===== src/rtl/ext_in_cntrl_if.sv =====
// Byte handshake between an external device and the CPU IN-port controller.
interface ext_in_cntrl_if;
    logic [7:0] ext_data;
    logic       ext_valid;
    logic       ext_ready;

    modport master (output ext_data, output ext_valid, input ext_ready);
    modport slave  (input ext_data, input ext_valid, output ext_ready);
endinterface


===== src/rtl/ext_in_cntrl.sv =====
// External IN port: device bytes queue in a small FIFO, the IN opcode pops the head.
// Latency: pushed byte visible on in_data the cycle after the push; read is zero-latency.
// Backpressure: ext_ready drops when full (registered count only); IN on empty raises in_stall.
module ext_in_cntrl #(
    parameter int DEPTH = 4,
    parameter int AW    = 2
) (
    input  logic              clk,
    input  logic              rst_n,
    ext_in_cntrl_if.slave     ext,
    input  logic [3:0]        op,
    input  logic              pipe_en,
    output logic [7:0]        in_data,
    output logic              in_stall,
    output logic [AW:0]       count,
    output logic [7:0]        drop_cnt
);

    localparam logic [3:0]  OP_IN = 4'h7;
    localparam logic [AW:0] FULL  = (AW+1)'(DEPTH);

    logic [7:0]    mem [DEPTH];
    logic [AW-1:0] wr_ptr;
    logic [AW-1:0] rd_ptr;
    logic          rdy_en;
    logic          is_in;
    logic          push;
    logic          pop;

    // rdy_en keeps ext_ready low during reset and for no longer than one edge after it
    assign ext.ext_ready = rdy_en & (count != FULL);

    assign is_in    = (op == OP_IN);
    assign push     = ext.ext_valid & ext.ext_ready;
    assign pop      = is_in & pipe_en & (count != '0);
    assign in_stall = is_in & (count == '0);
    assign in_data  = (count != '0) ? mem[rd_ptr] : 8'h00;

    always_ff @(posedge clk or negedge rst_n) begin
        if (!rst_n) begin
            rdy_en   <= 1'b0;
            wr_ptr   <= '0;
            rd_ptr   <= '0;
            count    <= '0;
            drop_cnt <= 8'h00;
            for (int i = 0; i < DEPTH; i++) begin
                mem[i] <= 8'h00;
            end
        end else begin
            rdy_en <= 1'b1;
            if (push) begin
                mem[wr_ptr] <= ext.ext_data;
                wr_ptr      <= wr_ptr + 1'b1;
            end
            if (pop) begin
                rd_ptr <= rd_ptr + 1'b1;
            end
            case ({push, pop})
                2'b10:   count <= count + 1'b1;
                2'b01:   count <= count - 1'b1;
                default: count <= count;
            endcase
            if (ext.ext_valid && !ext.ext_ready && drop_cnt != 8'hFF) begin
                drop_cnt <= drop_cnt + 1'b1;
            end
        end
    end

endmodule


===== src/flat_wrapper.sv =====
// flat-port wrapper written by rule: the top's interface ports become plain ports
module ext_in_cntrl_flat 
#(
    parameter int DEPTH = 4,
    parameter int AW    = 2
)
  (clk, rst_n, op, pipe_en, in_data, in_stall, count, drop_cnt, ext_ext_data, ext_ext_valid, ext_ext_ready);
  ext_in_cntrl_if ext_i ();
  input  logic clk;
  input  logic rst_n;
  input  logic [3:0] op;
  input  logic pipe_en;
  output logic [7:0] in_data;
  output logic in_stall;
  output logic [AW:0] count;
  output logic [7:0] drop_cnt;
  input wire logic [$bits(ext_i.ext_data)-1:0] ext_ext_data;
  input wire logic [$bits(ext_i.ext_valid)-1:0] ext_ext_valid;
  output wire logic [$bits(ext_i.ext_ready)-1:0] ext_ext_ready;
  assign ext_i.ext_data = ext_ext_data;
  assign ext_i.ext_valid = ext_ext_valid;
  assign ext_ext_ready = ext_i.ext_ready;
  ext_in_cntrl #(.DEPTH(DEPTH), .AW(AW)) u_core (.clk(clk), .rst_n(rst_n), .ext(ext_i), .op(op), .pipe_en(pipe_en), .in_data(in_data), .in_stall(in_stall), .count(count), .drop_cnt(drop_cnt));
endmodule

===== config.mk =====
export PLATFORM = ihp-sg13g2
export DESIGN_NAME = ext_in_cntrl_flat
export DESIGN_NICKNAME = d
export VERILOG_FILES = /design/src/rtl/ext_in_cntrl_if.sv /design/src/rtl/ext_in_cntrl.sv /design/src/flat_wrapper.sv
export SDC_FILE = /design/constraint.sdc
export NUM_CORES = 1
export LEC_CHECK = 0
export BUFFER_PORTS_ARGS = -buffer_cell sg13g2_buf_2
export CAP_MARGIN = 20
export CELL_PAD_IN_SITES_DETAIL_PLACEMENT = 0
export CELL_PAD_IN_SITES_GLOBAL_PLACEMENT = 2
export CORE_ASPECT_RATIO = 1.4
export CORE_MARGIN = 25
export CORE_UTILIZATION = 44
export CTS_CLUSTER_SIZE = 4
export DETAILED_ROUTE_END_ITERATION = 10
export PLACE_DENSITY = 0.91
export SLEW_MARGIN = 20
export SYNTH_ARGS = -nofsm -noshare
export SYNTH_HDL_FRONTEND = slang
export SYNTH_SLANG_ARGS = --single-unit
export TNS_END_PERCENT = 100

===== constraint.sdc =====
create_clock -name clk -period 3 [get_ports clk]
set_input_delay 0.45 -clock clk [delete_from_list [all_inputs] [get_ports clk]]
set_output_delay 0.45 -clock clk [all_outputs]
set_load 0.005 [all_outputs]

==> results.md, run 1 <==
* Worst path slowest cell: buf_1
* Die Wd at 134 um
* CTS tree: done
* Net count, final at 254
* Initial Util at 0.457
* Largest net degree at the start of global routing at 9
* Crit-path max FO at 8
* P&R area growth vs syn at 10.2%
* Total nets after synthesis at 203
* Remaining global-route overflow at 0
* Yosys reg bits at 48
* Residual DRC at 0
* Nature of the critical path endpoint: output port
* Placer Congestion at between 0.5 and 0.6
* Ports at 37
* Postcts setup bufs at 0
* Hold endpoint: u_core.rd_ptr[1]
* Antenna Nets Post-Route at 0
* WP data arrival at between 1 and 1.5 ns
* Setup TNS at 0 ns
* Final Setup Violations at 0
* Max-slew violations at 0
* Hold Violations, Final at 0
* Multi-input combinational cell area at 1760 sq um
* Tapcells at 0
* CTS root buffer: buf_4
* Die area at around 22000 sq um
* Ys flop type: dfrbpq_1
* Metal2 WL at 3.78 mm
* Post-synth cell types at 33
* Antenna Cells at 0
* Syn Area/Cell at roughly 23 sq um
* Reg-to-Reg End: u_core.mem[11]
* First-pass GRT wire length at 11.3 mm
* Clock insertion delay at the later pin of the skew report at 0.23 ns
* Final core occ at 0.504
* Warnings, synthesis at 1
* Commonest non-fill, non-tap cells in the layout: dfrbpq_1, mux2_1, buf_2, buf_1, o21ai_1
* Slew Limit Headroom at 0.767
* Vias at 1540
* Share of cells above drive strength 1 at 0.225
* Worst path cell trace: buf_1 -> mux4_1 -> nor2b_1 -> buf_2
* Max VDD drop at 1590 uV
* Hold Path Class: flip-flop to flip-flop
* Clock Sinks at between 40 and 50
* GRT Resource Usage Total at 0.0460
* Register area at 2350 sq um
* Row cnt at 30
* Max Cap Viol at 0
* Drt initial violations at ~100
* Final Skew at 0.00520 ns
* Worst reg2reg setup slack at 1.62 ns
* Commonest non-fill, non-tap cell in the layout: dfrbpq_1
* Sequential element share of the synthesized area at 0.546
* Hold_sp: u_core.rd_ptr[1]
* H-tree lvl count at 3
* Clock Path Buffers at 2
* CTS Hold Bufs at 0
* Number of global-route vias before repair at 1709
* Crit path largest cell delay at 0.35 ns
* Vias/cell at 6.53
* 1st-pass router iterations at 4
* Mean routed wirelength per cell at 29.8 um
* Max-fanout violation count at 0
* Worst R2R Path Depth at 3
* Status: finished clean
* P_leak at 318 nW
* Synthesized area at 4300 sq um
* Crit path time final at 1.72 ns
* Delay-heaviest family, CP: buffers and inverters
* I/O Buffers at 36
* Die H at 167 um
* Clock Pin Slew Worst Setup and Hold Paths at 0.05 ns
* RSZ-0062 raised after global routing: false
* Syn Inst Count at 187
* Power Dens Cells at 475 nW/um^2
* Worst Tran Pin Value at between 0.5 and 0.6 ns
* Initial antenna violation count at 0
* Bufs and invs on worst path at 2
* Hold Path Depth at 1
* Fillcell total at 529
* Critical Path RT at 2.55 ns
* Core ar. at 9420 sq um
* Startpoint types: flip-flop
* DP HPWL at between 5 and 6 mm
* CTS resizes at 0
* Crit path kind: flip-flop to output port
* Tcrit/Tclk final at 0.573
* RR Startpoint: u_core.count[2]
* Post-Route WL at 7.04 mm
* Metal4 Wirelength at 59 um
* Maximum clock rate at 582 MHz
* Routed wl Metal3 at 3.19 mm
* Number of buffers created by CTS at 9
[per-stage QoR]
step                      hold WS [ns]  instances  power [mW]  setup WS, ns  area [sq um]
final                            0.277        236        2.25          1.28          4740
after global routing             0.291        236        2.39          1.19          4740
after CTS                        0.284        236        2.28          1.26          4740
after detailed placement         0.269        227        2.04          1.40          4610
after global placement           0.266        227        2.03          1.41          4610
after floorplan                  0.295        187        1.82          1.72          4300
[where the power goes]
part / switching, mW / internal [mW]
combinational: 0.221 / 0.415
sequential: 0.125 / 1.25
clock: 0.131 / 0.110
total: 0.477 / 1.78
[synth_stat cells, types with 2 or more instances]
| master | n | area, sq um |
|---|---|---|
| or4_1 | 2 | 29.0 |
| o21ai_1 | 10 | 90.7 |
| nand4_1 | 5 | 54.4 |
| nor3_2 | 2 | 32.7 |
| mux4_1 | 8 | 305 |
| mux2_1 | 39 | 708 |
| buf_1 | 2 | 14.5 |
| inv_1 | 9 | 49.0 |
| buf_2 | 5 | 45.4 |
| nor4_1 | 2 | 21.8 |
| nor2_1 | 4 | 29.0 |
| a21oi_1 | 2 | 18.1 |
| and2_1 | 4 | 36.3 |
| dfrbpq_1 | 48 | 2350 |
| xnor2_1 | 4 | 58.1 |
| nor2b_1 | 9 | 81.6 |
| nand3_1 | 9 | 81.6 |
| nand2_1 | 7 | 50.8 |
| a221oi_1 | 2 | 29.0 |
[kinds of logic (layout without fill, tap and decap cells)]
group | Yosys count | after routing | synth area share
xor+xnor | 5 | 5 | 0.0169
buf+inv | 18 | 67 | 0.0438
other cells | 1 | 1 | 0.00169
simple gates | 53 | 53 | 0.121
compound gates | 15 | 15 | 0.0354
flops | 48 | 48 | 0.546
mux | 47 | 47 | 0.235
[layout make-up]
type,count,area share
multi-input cells,120,0.370
flip-flops and latches,48,0.496
clock buffers,9,0.0275
repair buffers,48,0.0872
inverters,10,0.0176
tie cells,1,0.00153
[registers in the layout, summed over array words and instances, names as in the netlist]
register / cells
u_core.mem: 32
u_core.drop_cnt: 8
u_core.count: 3
u_core.rd_ptr: 2
u_core.wr_ptr: 2
u_core.rdy_en: 1
[metal layers]
layer   up-vias  global-route usage  share of wire
Metal4        0                   0         0.0084
Metal5        -                   0              0
Metal3       17              0.0725           0.45
Metal1      814                   -              -
Metal2      709               0.116           0.54
[worst max-delay path by stage]
stage | startpoint | to | slack, ns | cells after the start
floorplan | ext_ext_valid | u_core.mem[24] | 1.72 | 5
global placement | ext_ext_valid | u_core.mem[13] | 1.41 | 5
detailed placement | ext_ext_valid | u_core.mem[10] | 1.40 | 5
CTS | u_core.rd_ptr[0] | in_data[5] | 1.26 | 4
global route | u_core.rd_ptr[0] | in_data[0] | 1.19 | 4
finish | u_core.rd_ptr[0] | in_data[5] | 1.28 | 4
(Power assumes the default switching activity.)
==> inputs of run 2 (changes only) <==
--- a/config.mk
+++ b/config.mk
@@ -11,10 +11,10 @@
 export CELL_PAD_IN_SITES_GLOBAL_PLACEMENT = 2
 export CORE_ASPECT_RATIO = 1.4
 export CORE_MARGIN = 25
-export CORE_UTILIZATION = 44
+export CORE_UTILIZATION = 41
 export CTS_CLUSTER_SIZE = 4
 export DETAILED_ROUTE_END_ITERATION = 10
-export PLACE_DENSITY = 0.91
+export PLACE_DENSITY = 0.86
 export SLEW_MARGIN = 20
 export SYNTH_ARGS = -nofsm -noshare
 export SYNTH_HDL_FRONTEND = slang
==> constraint.sdc (replaced) <==
create_clock -name clk -period 1.59 [get_ports clk]
set_input_delay 0.2385 -clock clk [delete_from_list [all_inputs] [get_ports clk]]
set_output_delay 0.2385 -clock clk [all_outputs]
set_load 0.005 [all_outputs]
==> run 2 against run 1 <==
Effect of this change:
- cell area is 0.50% higher
- worst hold slack got worse by 0.055 ns
- clock-buffer cell count stayed put
- clock power grew 87%
- non-clock buffer count up 3
- die area up 4.8%
==> results.md, run 2 (synthesis results as in run 1) <==
* Hold Violations, Final at 0 (unchanged)
* Maximum clock rate at 697 MHz
* Share of cells above drive strength 1 at 0.226 (+0.00137)
* Crit-path max FO at 8 (unchanged)
* Max FFs per register at 32 (unchanged)
* Critical Path RT at 1.35 ns (-1.20 ns)
* Max-slew violations at 0 (unchanged)
* WP data arrival at 1.20 ns (-0.07 ns)
* Remaining global-route overflow at 0 (unchanged)
* RR Startpoint: u_core.count[0]
* DP HPWL at 5.36 mm (+0.49%)
* Largest regs: u_core.mem x32, u_core.drop_cnt x8, u_core.count x3
* I/O Buffers at 36 (unchanged)
* Largest net degree at the start of global routing at 9 (unchanged)
* Commonest non-fill, non-tap cell in the layout: dfrbpq_1
* Worst path cell trace: buf_1 -> nor2_2 -> buf_1 -> nor2b_1 -> buf_2
* P_leak at 360 nW (+13%)
* Ports at 37 (unchanged)
* Die Wd at 137 um (+2.2%)
* Bufs and invs on worst path at 3 (+1)
* Largest Register: u_core.mem
* Residual DRC at 0 (unchanged)
* Clock Path Buffers at 2 (unchanged)
* Drt initial violations at 60 (-42%)
* Setup WS pre-CTS at 0.271 ns (-1.12 ns)
* GRT Resource Usage Total at 0.0434 (-0.00260)
* Vias/cell at 6.37 (-2.4%)
* Status: finished clean
* CP most frequent cell: buf_1
* Power Dens Cells at 890 nW/um^2 (+87%)
* Mean routed wirelength per cell at 28.9 um (-2.9%)
* Crit path largest cell delay at 0.32 ns (-0.03 ns)
* Crit path kind: flip-flop to output port
* Slew Limit Headroom at 0.799 (+0.0323)
* Worst reg2reg setup slack at 0.32 ns (-1.30 ns)
* CTS resizes at 0 (unchanged)
* GR Util Metal3 at 0.0708 (-0.00172)
* RSZ-0062 raised after global routing: false
* Busiest grt layer: Metal2
* Die area at 23400 sq um (+4.8%)
* Hold WS at 0.222 ns (-0.0546 ns)
* Max VDD drop at 3560 uV (+120%)
* Nature of the critical path endpoint: output port
* PnR worst setup slack at 0.156 ns (-1.13 ns)
* Worst Tran Pin Value at 0.504 ns (-0.0809 ns)
* Antenna Cells at 0 (unchanged)
* Fillcell total at 572 (+8.1%)
* Antenna Nets Post-Route at 0 (unchanged)
* Metal4 Track Usage GR at 0 (unchanged)
* CTS tree: done
* Tcrit/Tclk final at 0.902
* Commonest non-fill, non-tap cells in the layout: dfrbpq_1, mux2_1, buf_2, buf_1, o21ai_1
* Clock Pin Slew Worst Setup and Hold Paths at 0.04 ns (about the same)
* Vias at 1522 (-1.2%)
* Postcts setup bufs at 0 (unchanged)
* Final Skew at 0.00428 ns (-0.000920 ns)
* CP Launch Point: u_core.count[2]
* Placer Congestion at 0.483 (-4.4%)
* Die H at 171 um (+2.5%)
* Initial antenna violation count at 0 (unchanged)
* Clock Sinks at 48 (unchanged)
* Number of buffers created by CTS at 9 (unchanged)
* Final Setup Violations at 0 (unchanged)
* Worst path slowest cell: dfrbpq_1
* Crit path time final at 1.43 ns
* Number of global-route vias before repair at 1663 (-2.7%)
* Startpoint types: flip-flop
* Delay-heaviest family, CP: buffers and inverters
* Core ar. at 10100 sq um (+6.9%)
* CTS Hold Bufs at 0 (unchanged)
* Net count, final at 257 (+1.2%)
* Tapcells at 0 (unchanged)
* Max Cap Viol at 0 (unchanged)
* Setup TNS at 0 ns (unchanged)
* Hold_sp: ext_ext_data[7]
* Max-fanout violation count at 0 (unchanged)
* Row cnt at 31 (+3.3%)
* GR Util Metal2 at 0.106 (-0.00950)
* First-pass GRT wire length at 11.0 mm (-2.4%)
* Clock insertion delay at the later pin of the skew report at 0.23 ns (about the same)
* H-tree lvl count at 3 (unchanged)
* 1st-pass router iterations at 4 (unchanged)
* Final core occ at 0.473 (-0.0302)
* P&R area growth vs syn at 10.8%
* Hold Path Class: input pin to flip-flop
* Initial Util at 0.427 (-0.0296)
* Post-Route WL at 6.92 mm (-1.7%)
* CTS root buffer: buf_4
==> run 2: cell types whose count changed in the layout (fill, tap and decap cells not counted), sizes merged <==
cell  previous run  this run
buf             57        60
==> run 2: final timing paths <==
| kind | to | depth (start not counted) |
|---|---|---|
| setup / recovery | in_data[4] | 5 |
| hold / removal | u_core.mem[7] | 2 |
| setup reg to reg | u_core.drop_cnt[6] | 4 |
| hold reg to reg | u_core.mem[27] | 1 |
| max in group asynchronous | u_core.mem[3] | 3 |
| min in group asynchronous | u_core.drop_cnt[3] | 1 |
==> run 2: area by class of cell <==
| type | instances | area (sq um) | share of cell area |
|---|---|---|---|
| multi-input cells | 120 | 1760 | 0.368 |
| inverters | 10 | 83.5 | 0.0175 |
| clock buffers | 9 | 131 | 0.0274 |
| tie cells | 1 | 7.26 | 0.00152 |
| flip-flops and latches | 48 | 2350 | 0.493 |
| repair buffers | 51 | 437 | 0.0917 |
==> run 2: per-layer routing <==
layer   wire length, um  up-vias
Metal1                -      825
Metal2             3640      685
Metal3             3240       12
Metal4               41        0
Metal5                0        -
==> run 2: metrics by stage <==
stage / area, sq um / instances / power, mW
floorplan: 4300 / 187 / 3.43
global placement: 4640 / 230 / 3.83
detailed placement: 4640 / 230 / 3.84
CTS: 4770 / 239 / 4.29
global route: 4770 / 239 / 4.47
finish: 4770 / 239 / 4.24
==> run 2: where the power goes <==
group / switching (mW) / total [mW] / internal (mW)
clock network: 0.242 / 0.450 / 0.208
logic: 0.391 / 1.17 / 0.780
registers: 0.257 / 2.62 / 2.36
